This run uses the IHP SG13G2 PDK with a modified .lib file. The gates' delay, capacitance and power values were changed, so the results differ from those of the original IHP SG13G2. The other PDK files (.lef, .gds, wire RC) are unchanged.

## src/rtl/pc_fetch_ctrl.sv

```systemverilog
// pc_fetch_ctrl: owns the program counter and sequences instruction fetch.
// Issues one instruction-memory request at a time and holds each fetched word
// until decode accepts it. Branch/jump redirects from execute override fetch.
// A misaligned redirect target halts fetch until reset.
// Every output is decoded from registered state only, so no input reaches an
// output combinationally.
module pc_fetch_ctrl #(
    parameter logic [31:0] RESET_PC = 32'h0040_0030
) (
    input  logic        clk,
    input  logic        reset,
    output logic        imem_req,
    output logic [31:0] imem_addr,
    input  logic        imem_ready,
    input  logic [31:0] imem_rdata,
    output logic        instr_valid,
    output logic [31:0] instr,
    output logic [31:0] instr_pc,
    output logic [31:0] pc,
    input  logic        stall,
    input  logic        redirect_valid,
    input  logic [31:0] redirect_target,
    output logic        fault,
    output logic [31:0] fault_addr
);

    typedef enum logic [1:0] {
        IDLE  = 2'd0,
        FETCH = 2'd1,
        VALID = 2'd2,
        FAULT = 2'd3
    } state_t;

    state_t      state_r;
    logic [31:0] pc_r;
    logic [31:0] instr_r;
    logic [31:0] instr_pc_r;
    logic [31:0] fault_addr_r;

    // A fetch address is usable only when it sits on a 32-bit word boundary.
    function automatic logic is_word_aligned(input logic [31:0] addr);
        return (addr[1:0] == 2'b00);
    endfunction

    // Fetch sequencer: reset first, then redirect, then the memory/decode handshake.
    always_ff @(posedge clk) begin
        if (reset) begin
            state_r      <= IDLE;
            pc_r         <= RESET_PC;
            instr_r      <= 32'h0000_0000;
            instr_pc_r   <= 32'h0000_0000;
            fault_addr_r <= 32'h0000_0000;
        end else if ((state_r != FAULT) && redirect_valid) begin
            // The redirect wins over imem_ready and stall.
            // Any returning data is dropped, and a held instruction is squashed.
            if (is_word_aligned(redirect_target)) begin
                pc_r    <= redirect_target;
                state_r <= FETCH;
            end else begin
                fault_addr_r <= redirect_target;
                state_r      <= FAULT;
            end
        end else begin
            case (state_r)
                IDLE: begin
                    state_r <= FETCH;
                end
                FETCH: begin
                    if (imem_ready) begin
                        instr_r    <= imem_rdata;
                        instr_pc_r <= pc_r;
                        pc_r       <= pc_r + 32'd4;
                        state_r    <= VALID;
                    end else begin
                        state_r <= FETCH;
                    end
                end
                VALID: begin
                    if (!stall) begin
                        state_r <= FETCH;
                    end else begin
                        state_r <= VALID;
                    end
                end
                FAULT: begin
                    state_r <= FAULT;
                end
                default: begin
                    state_r <= IDLE;
                end
            endcase
        end
    end

    assign imem_req    = (state_r == FETCH);
    assign imem_addr   = pc_r;
    assign pc          = pc_r;
    assign instr_valid = (state_r == VALID);
    assign instr       = instr_r;
    assign instr_pc    = instr_pc_r;
    assign fault       = (state_r == FAULT);
    assign fault_addr  = fault_addr_r;

endmodule
```

## config.mk

```make
export PLATFORM = ihp-sg13g2
export DESIGN_NAME = pc_fetch_ctrl
export DESIGN_NICKNAME = d
export VERILOG_FILES = /design/src/rtl/pc_fetch_ctrl.sv
export SDC_FILE = /design/constraint.sdc
export NUM_CORES = 1
export LEC_CHECK = 0
export ABC_AREA = 1
export BUFFER_PORTS_ARGS = -buffer_cell sg13g2_buf_2
export CELL_PAD_IN_SITES_DETAIL_PLACEMENT = 0
export CELL_PAD_IN_SITES_GLOBAL_PLACEMENT = 1
export CORE_UTILIZATION = 43
export CTS_CLUSTER_DIAMETER = 100
export DETAILED_ROUTE_END_ITERATION = 7
export LIB_FILES = /design/modified/sg13g2_stdcell_typ_1p20V_25C.lib
export PLACE_DENSITY_LB_ADDON = 0.3
export SLEW_MARGIN = 20
export SYNTH_ARGS = -nofsm -noshare
export SYNTH_HDL_FRONTEND = slang
export SYNTH_SLANG_ARGS = --single-unit
```

## constraint.sdc

```tcl
create_clock -name clk -period 4.67 [get_ports clk]
set_input_delay 0.467 -clock clk [delete_from_list [all_inputs] [get_ports clk]]
set_output_delay 0.467 -clock clk [all_outputs]
set_load 0.1 [all_outputs]
```

## ihp-sg13g2_excerpts/config.mk

```make
# From ihp-sg13g2/config.mk (excerpt)
# A value set with ?= is a default, which the design's own settings replace.
export DONT_USE_CELLS += \
sg13g2_lgcp_1 \
sg13g2_sighold \
sg13g2_slgcp_1 \
sg13g2_dfrbp_2
export IO_PLACER_V ?= Metal2
export IO_PLACER_H ?= Metal3
export CORE_MARGIN ?= 17.5
export PLACE_DENSITY ?= 0.65
export MIN_ROUTING_LAYER    ?= Metal2
export MAX_ROUTING_LAYER    ?= Metal5
```

## ihp-sg13g2_excerpts/tech.lef

```lef
# From ihp-sg13g2/lef/sg13g2_tech.lef (excerpt)
LAYER Metal1
  TYPE ROUTING ;
  DIRECTION HORIZONTAL ;
  PITCH 0.42 ;
  WIDTH 0.16 ;
END Metal1
LAYER Metal2
  TYPE ROUTING ;
  DIRECTION VERTICAL ;
  PITCH 0.48 ;
  WIDTH 0.20 ;
END Metal2
LAYER Metal3
  TYPE ROUTING ;
  DIRECTION HORIZONTAL ;
  PITCH 0.42 ;
  WIDTH 0.20 ;
END Metal3
LAYER Metal4
  TYPE ROUTING ;
  DIRECTION VERTICAL ;
  PITCH 0.48 ;
  WIDTH 0.20 ;
END Metal4
LAYER Metal5
  TYPE ROUTING ;
  DIRECTION HORIZONTAL ;
  PITCH 0.42 ;
  WIDTH 0.20 ;
END Metal5
# From ihp-sg13g2/lef/sg13g2_stdcell.lef (excerpt)
SITE CoreSite
  CLASS CORE ;
  SIZE 0.48 BY 3.78 ;
END CoreSite
```

## ihp-sg13g2_excerpts/setRC.tcl

```tcl
# From ihp-sg13g2/setRC.tcl (excerpt)
# Resistance in kohm and capacitance in pF, per um of wire. Final timing uses extracted values instead.
set_layer_rc -layer Metal2 -resistance 2.53519E-03 -capacitance 1.69121E-04
set_layer_rc -layer Metal3 -resistance 1.54329E-03 -capacitance 1.82832E-04
set_layer_rc -layer Metal4 -resistance 6.31424E-04 -capacitance 1.66454E-04
set_layer_rc -layer Metal5 -resistance 6.84051E-04 -capacitance 8.57431E-05
set_wire_rc -signal -resistance 2.07259E-03 -capacitance 1.73072E-04
set_wire_rc -clock -resistance 2.48603E-03 -capacitance 1.44812E-04
```

## ihp-sg13g2_excerpts/modified/cells.lib

```liberty
/* modified .lib (not the original values) */
/* Excerpt of the modified library that the flow read. It holds, for a selection of cell families,
   the type with the most total area after synthesis of run 1. Some cells of the worst setup path
   after synthesis of run 1 are included. Some of that path's arcs have their delay table, with only
   the index points near the path's slews and loads. Of an arc's conditions, only those that set its
   delay on the path are kept. The other tables are samples, cut to their first index points. Other
   cells, attributes and tables are omitted. */
/* /design/modified/sg13g2_stdcell_typ_1p20V_25C.lib (modified) */
library (sg13g2_stdcell_typ_1p20V_25C) {
  delay_model : table_lookup;
  capacitive_load_unit (1,pf);
  leakage_power_unit : "1pW";
  time_unit : "1ns";
  voltage_unit : "1V";
  nom_voltage : 1.2;
  power_lut_template (POWER_7x7ds1) {
    variable_1 : input_transition_time;
    variable_2 : total_output_net_capacitance;
  }
  lu_table_template (TIMING_DELAY_7x7ds1) {
    variable_1 : input_net_transition;
    variable_2 : total_output_net_capacitance;
  }
  power_lut_template (passive_POWER_7x1ds1) {
    variable_1 : input_transition_time;
  }
  cell (sg13g2_a21oi_1) {
    area : 9.072;
    cell_leakage_power : 179.729;
    pin (Y) {
      direction : "output";
      function : "!((A1*A2)+B1)";
      timing () {
        related_pin : "A1";
        timing_sense : negative_unate;
        timing_type : combinational;
        cell_rise (TIMING_DELAY_7x7ds1) {
          index_1 ("0.0186, 0.0966, 0.174");
          index_2 ("0.001, 0.0234");
          values ( \
            "0.0591069, 0.225166", \
            "0.0915362, 0.266064", \
            "0.109288, 0.30045" \
          );
        }
      }
      internal_power () {
        related_pin : "B1";
        rise_power (POWER_7x7ds1) {
          index_1 ("0.0186, 0.0966, 0.174");
          index_2 ("0.001, 0.0234, 0.039");
          values ( \
            "0.00121263, 0.00145457, 0.00143226", \
            "0.00118049, 0.00132001, 0.00134598", \
            "0.00126376, 0.00127861, 0.00131079" \
          );
        }
      }
    }
    pin (A1) {
      direction : "input";
      capacitance : 0.00412907;
    }
    pin (A2) {
      direction : "input";
      capacitance : 0.0041778;
    }
    pin (B1) {
      direction : "input";
      capacitance : 0.00394326;
    }
  }
  cell (sg13g2_and2_1) {
    area : 9.072;
    cell_leakage_power : 173.389;
    pin (X) {
      direction : "output";
      function : "(A*B)";
      timing () {
        related_pin : "A";
        timing_sense : positive_unate;
        timing_type : combinational;
        cell_rise (TIMING_DELAY_7x7ds1) {
          index_1 ("0.0186, 0.0966, 0.174");
          index_2 ("0.001, 0.0234, 0.039");
          values ( \
            "0.0722643, 0.147239, 0.194876", \
            "0.107351, 0.183387, 0.23094", \
            "0.130376, 0.207313, 0.255112" \
          );
        }
      }
    }
    pin (A) {
      direction : "input";
      capacitance : 0.00261884;
    }
    pin (B) {
      direction : "input";
      capacitance : 0.0026122;
    }
  }
  cell (sg13g2_buf_1) {
    area : 7.2576;
    cell_leakage_power : 190.848;
    pin (X) {
      direction : "output";
      function : "A";
      timing () {
        related_pin : "A";
        timing_sense : positive_unate;
        timing_type : combinational;
        cell_rise (TIMING_DELAY_7x7ds1) {
          index_1 ("0.0186, 0.0966, 0.174");
          index_2 ("0.001, 0.0234, 0.039");
          values ( \
            "0.0710723, 0.1649, 0.227214", \
            "0.118653, 0.213396, 0.275811", \
            "0.148417, 0.244214, 0.30651" \
          );
        }
      }
    }
    pin (A) {
      direction : "input";
      capacitance : 0.00219549;
    }
  }
  cell (sg13g2_dfrbpq_1) {
    area : 48.9888;
    cell_leakage_power : 1291.61;
    pin (Q) {
      direction : "output";
      function : "IQ";
      timing () {
        related_pin : "CLK";
        timing_sense : non_unate;
        timing_type : rising_edge;
        cell_rise (TIMING_DELAY_7x7ds1) {
          index_1 ("0.0186, 0.0966, 0.174");
          index_2 ("0.0648, 0.108, 0.18");
          values ( \
            "0.380518, 0.515601, 0.740671", \
            "0.42335, 0.558522, 0.783735", \
            "0.452194, 0.587324, 0.812449" \
          );
        }
      }
    }
    pin (CLK) {
      direction : "input";
      capacitance : 0.00293586;
      internal_power () {
        rise_power (passive_POWER_7x1ds1) {
          index_1 ("0.0186, 0.0966");
          values ( \
            "0.0055234, 0.00533025" \
          );
        }
      }
    }
    pin (D) {
      direction : "input";
      capacitance : 0.0015048;
    }
    pin (RESET_B) {
      direction : "input";
      capacitance : 0.00539186;
    }
    ff (IQ,IQN) {
      clear : "RESET_B'";
      clocked_on : "CLK";
      next_state : "D";
    }
  }
  cell (sg13g2_inv_1) {
    area : 5.4432;
    cell_leakage_power : 107.105;
    pin (Y) {
      direction : "output";
      function : "!(A)";
      timing () {
        related_pin : "A";
        timing_sense : negative_unate;
        timing_type : combinational;
        cell_fall (TIMING_DELAY_7x7ds1) {
          index_1 ("0.0186, 0.0966");
          index_2 ("0.001, 0.0234, 0.039");
          values ( \
            "0.020878, 0.0757556, 0.111938", \
            "0.0416684, 0.123743, 0.163256" \
          );
        }
      }
    }
    pin (A) {
      direction : "input";
      capacitance : 0.00378503;
    }
  }
  cell (sg13g2_nand2_1) {
    area : 7.2576;
    cell_leakage_power : 147.055;
    pin (Y) {
      direction : "output";
      function : "!(A*B)";
      timing () {
        related_pin : "A";
        timing_sense : negative_unate;
        timing_type : combinational;
        cell_rise (TIMING_DELAY_7x7ds1) {
          index_1 ("0.0186, 0.0966");
          index_2 ("0.001, 0.0234, 0.039");
          values ( \
            "0.0256713, 0.0981521, 0.147008", \
            "0.0493873, 0.14635, 0.196949" \
          );
        }
      }
    }
    pin (A) {
      direction : "input";
      capacitance : 0.00378057;
    }
    pin (B) {
      direction : "input";
      capacitance : 0.00390134;
    }
  }
  cell (sg13g2_nor2b_2) {
    area : 12.7008;
    cell_leakage_power : 326.356;
    pin (Y) {
      direction : "output";
      function : "!(A+!B_N)";
      timing () {
        related_pin : "A";
        timing_sense : negative_unate;
        timing_type : combinational;
        cell_rise (TIMING_DELAY_7x7ds1) {
          index_1 ("0.174, 0.3294");
          index_2 ("0.001, 0.0468, 0.078");
          values ( \
            "0.0820653, 0.313643, 0.435474", \
            "0.101281, 0.390573, 0.525128" \
          );
        }
      }
    }
    pin (A) {
      direction : "input";
      capacitance : 0.00765673;
    }
    pin (B_N) {
      direction : "input";
      capacitance : 0.00361863;
    }
  }
  cell (sg13g2_o21ai_1) {
    area : 9.072;
    cell_leakage_power : 263.411;
    pin (Y) {
      direction : "output";
      function : "!((A1+A2)*B1)";
      timing () {
        related_pin : "A2";
        timing_sense : negative_unate;
        timing_type : combinational;
        cell_rise (TIMING_DELAY_7x7ds1) {
          index_1 ("0.0966, 0.174");
          index_2 ("0.001, 0.0234, 0.039");
          values ( \
            "0.109872, 0.31499, 0.449645", \
            "0.135678, 0.358494, 0.493696" \
          );
        }
      }
      internal_power () {
        related_pin : "B1";
        rise_power (POWER_7x7ds1) {
          index_1 ("0.0186, 0.0966");
          index_2 ("0.001, 0.0234");
          values ( \
            "0.00110473, 0.00143974", \
            "0.00100468, 0.00128577" \
          );
        }
      }
    }
    pin (A1) {
      direction : "input";
      capacitance : 0.00330412;
    }
    pin (A2) {
      direction : "input";
      capacitance : 0.00327379;
    }
    pin (B1) {
      direction : "input";
      capacitance : 0.00314544;
    }
  }
  cell (sg13g2_or2_1) {
    area : 9.072;
    cell_leakage_power : 145.917;
    pin (X) {
      direction : "output";
      function : "(A+B)";
      timing () {
        related_pin : "A";
        timing_sense : positive_unate;
        timing_type : combinational;
        cell_rise (TIMING_DELAY_7x7ds1) {
          index_1 ("0.0186, 0.0966, 0.174");
          index_2 ("0.001, 0.0234");
          values ( \
            "0.0958234, 0.20798", \
            "0.159002, 0.272048", \
            "0.199745, 0.314269" \
          );
        }
      }
    }
    pin (A) {
      direction : "input";
      capacitance : 0.00298719;
    }
    pin (B) {
      direction : "input";
      capacitance : 0.00277952;
    }
  }
  cell (sg13g2_tiehi) {
    area : 7.2576;
    cell_leakage_power : 139.359;
    pin (L_HI) {
      direction : "output";
      function : "1";
    }
  }
  cell (sg13g2_xnor2_1) {
    area : 14.5152;
    cell_leakage_power : 407.063;
    pin (Y) {
      direction : "output";
      function : "!(A^B)";
      timing () {
        related_pin : "B";
        timing_sense : positive_unate;
        timing_type : combinational;
        when : "A";
        cell_fall (TIMING_DELAY_7x7ds1) {
          index_1 ("0.0186, 0.0966, 0.174");
          index_2 ("0.001, 0.0234, 0.039");
          values ( \
            "0.0776951, 0.176245, 0.244957", \
            "0.112275, 0.213431, 0.28238", \
            "0.134728, 0.237133, 0.306059" \
          );
        }
      }
    }
    pin (A) {
      direction : "input";
      capacitance : 0.00674615;
    }
    pin (B) {
      direction : "input";
      capacitance : 0.00610597;
    }
  }
}
```

# results with the modified .lib
== After elaboration in Yosys (flattened, before gate mapping) ==
Cells that the tools add are included.

* Add/sub/neg operators: 1
* Eq/ne operators: 5
* Mux-type cells: 9
* Bitwise operators: 2
* Reductions and logical operators: 8

{| class="wikitable"
|+ Operators with widths
! cell !! count
|-
| 2-to-1 mux 32 bit || 4
|-
| adder 32 x 3 -> 32 bit, second input constant || 1
|-
| 2-to-1 mux 2 bit || 4
|-
| case mux 2 bit (4 select lines) || 1
|-
| AND reduction 3 bit || 2
|-
| == test 2 bit, second input constant || 2
|-
| logical NOT 2 bit || 2
|-
| nonzero test 2 bit || 2
|-
| == test 2 x 1 -> 1 bit, second input constant || 1
|-
| inequality test 2 x 1 -> 1 bit, second input constant || 1
|-
| inequality test 2 bit, second input constant || 1
|-
| NOT 1 bit || 2
|-
| AND reduction 2 bit || 1
|-
| logical AND 1 bit || 1
|}

* Bits in registers: 130
* Input bits: 69
* Output and inout port bits: 163
* Logic and storage cells: 30

== Longest topological paths before layout ==
Gate-level depths: netlist of run 1.

* Depth in word-level cells: 4
* Mapped depth: 18
* Gate-level depth less buffers: 18

== Least setup slack after synthesis of run 1 ==
Ideal clock, no wire load.

* Kind: register to register
* Start: register pc_r[2], in the netlist imem_addr[2]
* End: register pc_r[28], in the netlist imem_addr[28]
* Library setup time: 0.133 ns
* Arrival: 3.324 ns
* Data required time: 4.537 ns
* Slack: 1.214 ns
* Stages on the path, launching flop included: 17
* Buffers on the path: 0
* Clock period less this slack: 3.456 ns
* Cells stage by stage: dfrbpq_1 nand3_1 nor2b_2 nand4_1 nor2b_2 nand4_1 nor3_2 nand4_1 nor2b_2 nand4_1 nor2b_2 nand3b_1 xnor2_1 o21ai_1 nand2_1 nand2_1 inv_1

* Cells in the longest elaborated chain, start to end: 4

{| class="wikitable"
|+ Ends and longest elaborated chain
! item !! line !! text
|-
| start, declared || 35 || <nowiki>logic [31:0] pc_r;</nowiki>
|-
| start signal, assigned || 57 || <nowiki>pc_r <= redirect_target;</nowiki>
|-
| start signal, assigned || 72 || <nowiki>pc_r <= pc_r + 32'd4;</nowiki>
|-
| adder 32 x 3 -> 32 bit || 72 ||
|-
| 2-to-1 mux 32 bit || 69 || <nowiki>if (imem_ready) begin</nowiki>
|-
| 2-to-1 mux 32 bit || 64 || <nowiki>case (state_r)</nowiki>
|-
| 2-to-1 mux 32 bit || 53 || <nowiki>end else if ((state_r != FAULT) && redirect_valid) begin</nowiki>
|}

Every way passes these cells. The select of a mux whose other input is x is not followed.
A chain may end at the register's enable or synchronous reset.

== Worst setup path in the final report of run 1 ==
* Start: register pc_r[2], in the netlist imem_addr[2]
* End: register pc_r[29], in the netlist imem_addr[29]

Same word-level chain as after synthesis.

== The excerpt's cells in the synthesized netlist of run 1 ==
{| class="wikitable"
|+ Instances and area
! library cell !! count !! total area (um^2)
|-
| dfrbpq_1 || 130 || 6368.5
|-
| o21ai_1 || 132 || 1197.5
|-
| a21oi_1 || 102 || 925.3
|-
| inv_1 || 150 || 816.5
|-
| buf_1 || 86 || 624.2
|-
| nand2_1 || 63 || 457.2
|-
| xnor2_1 || 13 || 188.7
|-
| nor2b_2 || 5 || 63.5
|-
| and2_1 || 2 || 18.1
|-
| or2_1 || 1 || 9.1
|-
| tiehi || 1 || 7.3
|-
| types not in the excerpt (16) || 87 || 979.8
|-
| total || 772 || 11655.7
|}

== Worst setup path after synthesis of run 1, arc by arc ==
Ideal clock, no wire load.

* Kind: register to register
* Launch clock arrival: 0.0000 ns

{| class="wikitable"
|+ Arc by arc
! library cell !! timing arc !! edges !! slew at the input (ns) !! output load (pF) !! arc delay (ns)
|-
| dfrbpq_1 || CLK to Q || rise to rise || 0.0000 || 0.1209 || 0.5457
|-
| nand3_1 || A to Y || rise to fall || 0.5584 || 0.0112 || 0.2756
|-
| nor2b_2 || A to Y || fall to rise || 0.2247 || 0.0153 || 0.1667
|-
| nand4_1 || A to Y || rise to fall || 0.1469 || 0.0112 || 0.2090
|-
| nor2b_2 || A to Y || fall to rise || 0.2536 || 0.0077 || 0.1298
|-
| nand4_1 || A to Y || rise to fall || 0.1128 || 0.0210 || 0.2891
|-
| nor3_2 || C to Y || fall to rise || 0.3615 || 0.0099 || 0.2131
|-
| nand4_1 || A to Y || rise to fall || 0.1921 || 0.0135 || 0.2478
|-
| nor2b_2 || A to Y || fall to rise || 0.2263 || 0.0099 || 0.1375
|-
| nand4_1 || A to Y || rise to fall || 0.1197 || 0.0135 || 0.2206
|-
| nor2b_2 || A to Y || fall to rise || 0.2610 || 0.0254 || 0.2336
|-
| nand3b_1 || B to Y || rise to fall || 0.2068 || 0.0129 || 0.2158
|-
| xnor2_1 || B to Y || fall to fall || 0.1692 || 0.0031 || 0.1429
|-
| o21ai_1 || A2 to Y || fall to rise || 0.1051 || 0.0038 || 0.1389
|-
| nand2_1 || A to Y || rise to fall || 0.1110 || 0.0037 || 0.0786
|-
| nand2_1 || A to Y || fall to rise || 0.0569 || 0.0038 || 0.0481
|-
| inv_1 || A to Y || rise to fall || 0.0509 || 0.0015 || 0.0310
|}

* Arrival: 3.3238 ns
* Data required time: 4.5374 ns
* Slack: 1.2136 ns

# results with the modified .lib
==> impl_results.md, run 1 <==
- Run status: finished with violations
- Violations in the final reports: fanout limit
- Dominant cells by area after synthesis: dfrbpq_1, o21ai_1, a21oi_1
- Pwr per Cell Area: 146 nW/µm²
- Pins over their fanout limit: 1
- GRT Total Usage: ~8.9%
- Arrival time worst endpoint: between 4 and 5 ns
- I/O pin cnt: about 230
- Mapped Area: about 12000 µm²
- Synth Flop Type: dfrbpq_1
- Synth area leader: dfrbpq_1
- DRT Pass-1 Iters: 4
- Synth top cells by count: inv_1, o21ai_1, dfrbpq_1, a21oi_1, buf_1
- Post-DP HPWL: around 22000 µm
- Clock Path Buffers: 3
- Ant. Diodes: 0
- RSZ-0062 raised after global routing: no
- Number of synthesized register bits: 130
- Max Cap Viol: 0
- Worst setup EP type: register
- Tap Cells: 0
- CORE AREA: 26700 µm²
- Seq/Total Area, Yosys: 54.6%
- Fin cells: approximately 1200
- Setup TNS: 0 ns
- Tcrit/Tclk final: 78.3%
- Fillers: 1487
- Post-cts resize count: 0
- Clock latency on the worst-skew pair: 0.55 ns
- Clock transition at path regs: 0.04 ns
- Die Area: 39900 µm²
- First-pass GRT wire length: 40400 µm
- Placer Congestion: 0.551
- Setup crit start kind: register
- Row count: 43
- Cell count after placement: 1106
- Worst Hold Depth: 3
- Vias in the first global route: 6110
- Horiz. Die Dim: 200 µm
- Post-layout net count: 1226
- Vias per std cell: 5.00
- Syn Area/Cell: approximately 15 µm²
- Clk sinks: 130
- Die height: about 200 µm
- R2R depth: 16
- Clock root buffer: buf_8
- Setup CP Type: reg -> reg
- Min Tclk post-route: approximately 3.7 ns
- Syn Inst Count: 772
- CP Max Fanout: 7
- DP Worst Slack: 1.09 ns
- Share of cells above drive strength 1: 25.2%
- Port bufs: 231
- Largest net degree at the start of global routing: 17
- Leakage power: between 1500 and 2000 nW
- Hold Buf Count CTS: 0
- Setup-failing EPs final: 0
- Yosys warns: 1
- Slew headroom: 79.2%
- Count leader, synth: inv_1
- DRC: 0
- Num CTS Buffers: 49
- CTS HTree Levels: 5
- Max-slew violation count: 0
- Netlist cell types: 27
- Crit path required time: 5.09 ns
- Initial antenna violation count: 0
- Fmax: 274 MHz
- First DRT Iteration DRCs: 271
- WL per Instance: 23.5 µm
- Fin util: about three fifths
- Total vias in the final route: ~5800
- Total gr overflow: 0
- Final ANT Viol Nets: 0
- Post-CTS Setup Repair Bufs: 0
- Final Hold Vio Count: 0
- Final Skew: 0.00760 ns
- Layout area overhead: 37.4%
- CTS tree: done
- Setup WS post-layout: 1.01 ns
- Slew at the pin with the worst max-slew slack: 0.523 ns
- Tot Pwr: 2.34 mW
- Routed Wire Length: 27200 µm
- Peak VDD IR: 4510 µV
- Synth top area share: 54.6%
- Starting utilization of the core area: 43.7%
- Hold Crit Class: in -> reg
-- power by group --
part           switching, mW  internal [mW]
registers             0.0461          0.798
logic                  0.484         0.0695
clock network          0.411          0.534
total                  0.941           1.40
-- flip-flops by register name, indices dropped and copies added, names as in the netlist --
name and cells:
instr_pc 32, imem_addr 32, instr 32, fault_addr 32, state_r 2
-- metrics by stage --
stage	hold slack, ns	instance area, µm²
5_1_grt	0.128	16000
3_3_place_gp	0.328	14500
4_1_cts	0.134	16000
3_5_place_dp	0.333	14500
2_1_floorplan	0.477	12600
6_report	0.156	16000
-- routing by layer --
metal | vias to the layer above | share of wire, % | track usage, % | routed length, µm
Metal3 | 48 | 51 | 16.4 | 13800
Metal5 | - | 0 | 0 | 0
Metal4 | 0 | 1.4 | 0 | 370
Metal1 | 3182 | - | - | -
Metal2 | 2555 | 48 | 19.3 | 13100
-- logic make-up (layout without fill, tap and decap cells) --
family / Yosys count / after routing / share of synthesized area, %
xor+xnor: 16 / 16 / 1.99
compound gates: 272 / 272 / 22.4
other cells: 1 / 130 / 0.0623
simple gates: 112 / 112 / 8.20
buf+inv: 241 / 497 / 12.7
flops: 130 / 130 / 54.6
-- placed cells by master, fill, tap and decap left out, types with 3 or more instances in the layout --
master    netlist  final
buf_2           4    233
tiehi           1    130
nand3b_1        3      3
dfrbpq_1      130    130
nand2b_1        4      4
xnor2_1        13     13
buf_16          0     16
nor2b_2         5      5
xor2_1          3      3
inv_1         150    150
nand4_1         7      7
o21ai_1       132    132
nor2_1          6      6
a21oi_1       102    102
a21o_1         37     37
buf_1          86     64
nand2_1        63     63
buf_8           0     33
nand3_1        14     14
-- critical path, cell delays in order (launching register included) --
cell and delay, ns:
dfrbpq_1 0.30, nand3_1 0.19, nor2b_2 0.18, nand4_1 0.23, nor2b_2 0.13, nand4_1 0.43
nor3_2 0.26, nand4_1 0.29, nor2b_2 0.16, nand4_1 0.27, nor2b_2 0.28, nand3b_1 0.29
o21ai_1 0.19, nand3_1 0.15, nand2b_2 0.07, nand2b_2 0.06, inv_2 0.03
-- final cells by class --
class	instances	area (µm²)	area share, %
Clock buffer	51	1520	9.51
Timing Repair Buffer	295	2560	16.0
Tie cell	130	943	5.89
Sequential cell	130	6370	39.8
Inverter	151	824	5.14
Multi-Input combinational cell	400	3800	23.7
-- worst paths after layout --
check,from,to,slack [ns]
min reg2reg,instr_pc[2]$_SDFFE_PP0P_,instr_pc[2]$_SDFFE_PP0P_,0.34
max,imem_addr[2]$_SDFFE_PP0P_,imem_addr[29]$_SDFFE_PP0P_,1.01
min,redirect_target[14],fault_addr[14]$_SDFFE_PP0P_,0.16
max reg2reg,imem_addr[2]$_SDFFE_PP0P_,imem_addr[29]$_SDFFE_PP0P_,1.01
(Power assumes the default switching activity.)
==> inputs of run 2 (changes only) <==
--- a/config.mk
+++ b/config.mk
@@ -9,7 +9,7 @@
 export BUFFER_PORTS_ARGS = -buffer_cell sg13g2_buf_2
 export CELL_PAD_IN_SITES_DETAIL_PLACEMENT = 0
 export CELL_PAD_IN_SITES_GLOBAL_PLACEMENT = 1
-export CORE_UTILIZATION = 43
+export CORE_UTILIZATION = 36
 export CTS_CLUSTER_DIAMETER = 100
 export DETAILED_ROUTE_END_ITERATION = 7
 export LIB_FILES = /design/modified/sg13g2_stdcell_typ_1p20V_25C.lib
==> constraint.sdc (replaced) <==
create_clock -name clk -period 3.07 [get_ports clk]
set_input_delay 0.307 -clock clk [delete_from_list [all_inputs] [get_ports clk]]
set_output_delay 0.307 -clock clk [all_outputs]
set_load 0.1 [all_outputs]
# results with the modified .lib
==> run 2 against run 1 <==
Against the previous run:
- the run still ends with fanout limit unresolved
- worst setup slack worse by 0.98 ns
- sequential share of layout area fell by 1.8 points
- die area rose by 16%
- via count grew 4.0%
- clock-buffer cell count up 1
- flip-flop and latch count unchanged
- register-to-register slack lost 0.98 ns
- combinational power grew 57%
- core utilization down 7.4 points
- clock skew shrank 0.0027 ns
==> impl_results.md, run 2 (synthesis results as in run 1) <==
- Setup-failing EPs final: 0 (unchanged)
- Setup CP Type: reg -> reg (unchanged)
- Row count: 47 (was 43)
- Final Hold Vio Count: 0 (unchanged)
- Largest net degree at the start of global routing: 17 (unchanged)
- Total vias in the final route: 6014 (was 5785)
- Fmax: 329 MHz (was 274 MHz)
- First DRT Iteration DRCs: 256 (was 271)
- Cell count after placement: 1119 (was 1106)
- Peak VDD IR: 6190 µV (was 4510 µV)
- GRT Total Usage: 8.10% (was 8.89%)
- Post-DP HPWL: 22600 µm (was 21800 µm)
- Num CTS Buffers: 49 (unchanged)
- Hold Crit Class: in -> reg (unchanged)
- RSZ-0062 raised after global routing: yes (was no)
- Metal4 Wirelength: 195 µm (was 370 µm)
- First-pass GRT wire length: 42700 µm (was 40400 µm)
- RR Endpoint: imem_addr[23]$_SDFFE_PP0P_ (was imem_addr[29]$_SDFFE_PP0P_)
- Total gr overflow: 0 (unchanged)
- Crit. path cell count: 17 (was 16)
- Initial antenna violation count: 0 (unchanged)
- Slew at the pin with the worst max-slew slack: 0.338 ns (was 0.523 ns)
- CP bufs+invs: 4 (was 1)
- DP Worst Slack: -0.0810 ns (was 1.09 ns)
- Worst path max stage delay: 0.24 ns (was 0.43 ns)
- WL per Instance: 23.6 µm (was 23.5 µm)
- Ant. Diodes: 0 (unchanged)
- Post-layout net count: 1286 (was 1226)
- Clock Path Buffers: 3 (unchanged)
- Port bufs: 231 (unchanged)
- Max-slew violation count: 0 (unchanged)
- Arrival time worst endpoint: 3.46 ns (was 4.07 ns)
- Clock root buffer: buf_8 (unchanged)
- Horiz. Die Dim: 215 µm (was 200 µm)
- DRC: 0 (unchanged)
- Tcrit/Tclk final: 98.9% (was 78.3%)
- Critical Path End: imem_addr[23]$_SDFFE_PP0P_ (was imem_addr[29]$_SDFFE_PP0P_)
- Clock latency on the worst-skew pair: 0.56 ns (was 0.55 ns)
- Worst setup EP type: register (unchanged)
- Vias per std cell: 4.94 (was 5.00)
- Placer Congestion: 0.536 (was 0.551)
- Fin util: 52.6% (was 60.0%)
- Die height: 215 µm (was 200 µm)
- Crit path required time: 3.50 ns (was 5.09 ns)
- Tap Cells: 0 (unchanged)
- Final Skew: 0.00494 ns (was 0.00760 ns)
- Max Cap Viol: 0 (unchanged)
- Pwr per Cell Area: 214 nW/µm² (was 146 nW/µm²)
- Critical path launch point: imem_addr[4]$_SDFFE_PP1P_ (was imem_addr[2]$_SDFFE_PP0P_)
- Routed Wire Length: 28700 µm (was 27200 µm)
- DRT Pass-1 Iters: 4 (unchanged)
- Reg2reg start: imem_addr[4]$_SDFFE_PP1P_ (was imem_addr[2]$_SDFFE_PP0P_)
- Min Tclk post-route: 3.04 ns (was 3.66 ns)
- CP delay by family, top: simple AND/OR/NAND/NOR gates (unchanged)
- Vias in the first global route: 6347 (was 6110)
- Slew headroom: 86.5% (was 79.2%)
- Starting utilization of the core area: 36.5% (was 43.7%)
- CTS HTree Levels: 5 (unchanged)
- Post-route cell area: 16800 µm² (was 16000 µm²)
- Clock transition at path regs: 0.04 ns (about the same)
- Metal2 wire length: 14900 µm (was 13100 µm)
- Worst path cell trace: nand3_1 -> nor2b_2 -> nand4_1 -> nor2b_2 -> nand4_1 -> buf_4 -> nor3_2 -> nand4_1 -> nor2b_2 -> nand4_1 -> nor2b_2 -> buf_1 -> buf_1 -> xnor2_1 -> a21o_1 -> a21o_1 -> inv_1 (was nand3_1 -> nor2b_2 -> nand4_1 -> nor2b_2 -> nand4_1 -> nor3_2 -> nand4_1 -> nor2b_2 -> nand4_1 -> nor2b_2 -> nand3b_1 -> o21ai_1 -> nand3_1 -> nand2b_2 -> nand2b_2 -> inv_2)
- Leakage power: 2400 nW (was 1740 nW)
- Setup crit start kind: register (unchanged)
- Run status: finished with violations (unchanged)
- CP max-delay cell: nand4_1 (unchanged)
- Die Area: 46200 µm² (was 39900 µm²)
- Setup WS post-layout: 0.0337 ns (was 1.01 ns)
- Routed length on Metal3: 13600 µm (was 13800 µm)
- Violations in the final reports: fanout limit (unchanged)
- I/O pin cnt: 232 (unchanged)
- CTS tree: done (unchanged)
- Most common cell after layout, fill and taps aside: buf_2 (unchanged)
- CORE AREA: 31900 µm² (was 26700 µm²)
- CP Max Fanout: 5 (was 7)
- Layout area overhead: 44.0% (was 37.4%)
- Final ANT Viol Nets: 0 (unchanged)
- Post-DP Area: 14600 µm² (was 14500 µm²)
- Pins over their fanout limit: 1 (unchanged)
- Fillers: 1880 (was 1487)
- Most frequent cells in the layout: buf_2, inv_1, o21ai_1 (unchanged)
- Fin cells: 1218 (was 1157)
- Clk sinks: 130 (unchanged)
- R2R depth: 17 (was 16)
- Share of cells above drive strength 1: 24.7% (was 25.2%)
- R2R setup slack: 0.03 ns (was 1.01 ns)
run 2: changes by cell type in the layout (fill, tap and decap cells not counted), sizes merged:
cell	change
buf	+28
dlygate4sd3	+33
run 2: worst min path at each step:
stage                        startpoint                     endpoint  slack, ns  cells past startpoint
2_1_floorplan       redirect_target[10]  fault_addr[10]$_SDFFE_PP0P_       0.43                      2
3_3_place_gp   instr_pc[3]$_SDFFE_PP0P_     instr_pc[3]$_SDFFE_PP0P_       0.33                      2
4_1_cts                  imem_rdata[28]       instr[28]$_SDFFE_PP0P_     0.0002                      3
5_1_grt              redirect_target[6]   fault_addr[6]$_SDFFE_PP0P_      0.001                      3
3_5_place_dp   instr_pc[3]$_SDFFE_PP0P_     instr_pc[3]$_SDFFE_PP0P_       0.33                      2
6_report             redirect_target[6]   fault_addr[6]$_SDFFE_PP0P_       0.01                      3
run 2: timing repair:
item / 4_1_cts / 5_1_grt
cloned: 0 / 0
resized for setup: 0 / 1
setup endpoints to repair: 4 / 9
hold endpoints to repair: 31 / 2
setup buffers: 3 / 12
hold buffers: 31 / 2
pin swaps: 0 / 8
run 2: where the power goes:
| group | switching (mW) | total, mW | internal, mW |
|---|---|---|---|
| registers | 0.0642 | 1.28 | 1.21 |
| logic | 0.752 | 0.871 | 0.119 |
| clock network | 0.624 | 1.44 | 0.815 |
| total | 1.44 | 3.59 | 2.15 |
run 2: through the flow:
step	setup TNS (ns)	total power [mW]	hold WS [ns]
after floorplan	-0.641	1.97	0.433
after global placement	-0.00144	2.15	0.329
after detailed placement	-0.189	2.15	0.333
after CTS	0	3.63	0.000210
after global routing	-1.78	3.78	0.00148
final	0	3.59	0.0134
run 2: layout make-up:
class	count	area [µm²]	share of cell area [%]
clock buffers	52	1530	9.12
inverters	151	824	4.91
multi-input cells	400	3800	22.6
flip-flops and latches	130	6380	38.0
tie cells	130	943	5.62
repair buffers	355	3310	19.7
run 2: metal layers:
layer | part of all wire (%) | track usage (%)
Metal2 | 52 | 19.0
Metal3 | 47 | 13.9
Metal4 | 0.68 | 0
Metal5 | 0 | 0
run 2: worst reg2reg max path, stage delays in order, from the launching register on:
cell and delay, ns:
dfrbpq_2 0.21, nand3_1 0.16, nor2b_2 0.12, nand4_1 0.22, nor2b_2 0.13, nand4_1 0.14, buf_4 0.18, nor3_2 0.15
nand4_1 0.21, nor2b_2 0.13, nand4_1 0.24, nor2b_2 0.22, buf_1 0.21, buf_1 0.15, xnor2_1 0.11, a21o_1 0.17
a21o_1 0.14, inv_1 0.03
==> inputs of run 3 (changes only) <==
--- a/config.mk
+++ b/config.mk
@@ -6,7 +6,7 @@
 export NUM_CORES = 1
 export LEC_CHECK = 0
 export ABC_AREA = 1
-export BUFFER_PORTS_ARGS = -buffer_cell sg13g2_buf_2
+export BUFFER_PORTS_ARGS = -buffer_cell sg13g2_buf_4
 export CELL_PAD_IN_SITES_DETAIL_PLACEMENT = 0
 export CELL_PAD_IN_SITES_GLOBAL_PLACEMENT = 1
 export CORE_UTILIZATION = 36
@@ -14,6 +14,7 @@
 export DETAILED_ROUTE_END_ITERATION = 7
 export LIB_FILES = /design/modified/sg13g2_stdcell_typ_1p20V_25C.lib
 export PLACE_DENSITY_LB_ADDON = 0.3
+export SETUP_SLACK_MARGIN = 0.3
 export SLEW_MARGIN = 20
 export SYNTH_ARGS = -nofsm -noshare
 export SYNTH_HDL_FRONTEND = slang
# results with the modified .lib
==> run 3 against run 2 <==
Against the previous run:
- the flow still finishes with violations (fanout limit)
- die area is the same
- worst setup slack gained 0.046 ns
- cell count grew 4.9%
- first-iteration DRC count grew 29%
- clock-buffer cell count grew 1
- fmax grew 1.5%
- clock power is essentially flat
- wire length grew 3.4%
- global-route usage grew 0.50 points
- critical path type unchanged
==> impl_results.md, run 3 (synthesis results as in run 1) <==
- Fin cells: 1278 (was 1218)
- DP Worst Slack: -0.0419 ns (was -0.0810 ns)
- Vias per std cell: 4.92 (was 4.94)
- Clock latency on the worst-skew pair: 0.55 ns (was 0.56 ns)
- Cell count after placement: 1119 (unchanged)
- Violations in the final reports: fanout limit (unchanged)
- Placer Congestion: 0.533 (was 0.536)
- Post-route cell area: 18500 µm² (was 16800 µm²)
- Run status: finished with violations (unchanged)
- Largest net degree at the start of global routing: 17 (unchanged)
- Slew at the pin with the worst max-slew slack: 0.315 ns (was 0.338 ns)
- Final Skew: 0.00836 ns (was 0.00494 ns)
- Tap Cells: 0 (unchanged)
- Reg area: 6380 µm² (unchanged)
- Total vias in the final route: 6283 (was 6014)
- Die height: 215 µm (unchanged)
- GRT Total Usage: 8.60% (was 8.10%)
- Num CTS Buffers: 49 (unchanged)
- Final Hold Vio Count: 0 (unchanged)
- Setup CP Type: reg -> reg (unchanged)
- Slew headroom: 87.4% (was 86.5%)
- Clock transition at path regs: 0.04 ns (about the same)
- CP Max Fanout: 6 (was 5)
- CTS tree: done (unchanged)
- Min Tclk post-route: 2.99 ns (was 3.04 ns)
- Port bufs: 231 (unchanged)
- Initial antenna violation count: 0 (unchanged)
- Setup-failing EPs final: 0 (unchanged)
- Max Cap Viol: 0 (unchanged)
- DRC: 0 (unchanged)
- CORE AREA: 31900 µm² (unchanged)
- I/O pin cnt: 232 (unchanged)
- Total gr overflow: 0 (unchanged)
- Die Area: 46200 µm² (unchanged)
- Clock root buffer: buf_8 (unchanged)
- Peak VDD IR: 4290 µV (was 6190 µV)
- Horiz. Die Dim: 215 µm (unchanged)
- First DRT Iteration DRCs: 329 (was 256)
- Pins over their fanout limit: 1 (unchanged)
- Layout area overhead: 58.5% (was 44.0%)
- DRT Pass-1 Iters: 4 (unchanged)
- Most frequent cells in the layout: buf_4, inv_1, buf_1 (was buf_2, inv_1, o21ai_1)
- CTS HTree Levels: 5 (unchanged)
- Multi-input logic area: 3810 µm² (was 3800 µm²)
- Post-DP HPWL: 23000 µm (was 22600 µm)
- Arrival time worst endpoint: 3.41 ns (was 3.46 ns)
- Fmax: 334 MHz (was 329 MHz)
- Max-slew violation count: 0 (unchanged)
- Post-DP Area: 15900 µm² (was 14600 µm²)
- RSZ-0062 raised after global routing: yes (unchanged)
- Pwr per Cell Area: 198 nW/µm² (was 214 nW/µm²)
- Most common cell after layout, fill and taps aside: buf_4 (was buf_2)
- Post-layout net count: 1345 (was 1286)
- Share of cells above drive strength 1: 24.4% (was 24.7%)
- Setup WS post-layout: 0.0793 ns (was 0.0337 ns)
- Fillers: 1761 (was 1880)
- Worst setup EP type: register (unchanged)
- Leakage power: 2220 nW (was 2400 nW)
- Crit path required time: 3.49 ns (was 3.50 ns)
- WL per Instance: 23.2 µm (was 23.6 µm)
- Vias in the first global route: 6656 (was 6347)
- Tcrit/Tclk final: 97.4% (was 98.9%)
- Routed Wire Length: 29700 µm (was 28700 µm)
- Tot Pwr: 3.65 mW (was 3.59 mW)
- Starting utilization of the core area: 36.5% (unchanged)
- Setup crit start kind: register (unchanged)
- Ant. Diodes: 0 (unchanged)
- Row count: 47 (unchanged)
- First-pass GRT wire length: 45200 µm (was 42700 µm)
- Final ANT Viol Nets: 0 (unchanged)
- Clk sinks: 130 (unchanged)
- Hold Crit Class: in -> reg (unchanged)
- Clock Path Buffers: 3 (unchanged)
run 3: worst max-delay path, stage by stage (launching register included):
cell	delay (ns)
dfrbpq_2	0.22
nand3_1	0.11
buf_1	0.16
nor2b_2	0.09
nand4_1	0.19
nor2b_2	0.13
nand4_1	0.15
buf_4	0.17
nor3_2	0.14
nand4_1	0.19
nor2b_2	0.12
nand4_1	0.20
nor2b_2	0.22
buf_1	0.20
nand2_2	0.08
o21ai_1	0.14
nand3_1	0.12
nand2b_1	0.08
nand3_1	0.09
inv_1	0.05
run 3: layout make-up:
cell class | instances | area share (%)
Sequential cell | 130 | 34.5
Timing Repair Buffer | 414 | 27.0
Multi-Input combinational cell | 400 | 20.6
Clock buffer | 53 | 8.32
Tie cell | 130 | 5.11
Inverter | 151 | 4.46
run 3: worst paths after layout:
check	startpoint	to	slack (ns)	cells past startpoint
worst max-delay path	imem_addr[3]$_SDFFE_PP0P_	imem_addr[25]$_SDFFE_PP0P_	0.08	19
worst min-delay path	imem_rdata[29]	instr[29]$_SDFFE_PP0P_	0.05	3
worst max register to register	imem_addr[3]$_SDFFE_PP0P_	imem_addr[25]$_SDFFE_PP0P_	0.08	19
worst min register to register	instr[20]$_SDFFE_PP0P_	instr[20]$_SDFFE_PP0P_	0.35	2
run 3: stage by stage:
| stage | TNS, ns | hold WS [ns] | utilization (%) |
|---|---|---|---|
| after floorplan | -0.641 | 0.433 | - |
| after global placement | 0 | 0.333 | 49.7 |
| after detailed placement | -0.0791 | 0.337 | 49.7 |
| after CTS | 0 | 0.00994 | 57.7 |
| after global routing | -1.33 | 0.000594 | 57.9 |
| final | 0 | 0.0453 | 57.9 |
run 3: report_power, final:
| part | internal [mW] | switching, mW |
|---|---|---|
| Combinational | 0.164 | 0.757 |
| Sequential | 1.21 | 0.0674 |
| Clock | 0.817 | 0.631 |
run 3: metal layers:
metal	up-vias	GRT usage (%)	wire length (µm)
Metal1	3433	-	-
Metal5	-	0	0
Metal4	0	0	880
Metal3	93	14.5	14100
Metal2	2757	20.5	14700
run 3: repair_timing:
item,CTS,global route
pin swaps,8,5
hold buffers,30,0
setup buffers,69,7
gates resized for setup,1,11
endpoints found under the setup margin,9,28
endpoints found under the hold margin,30,0
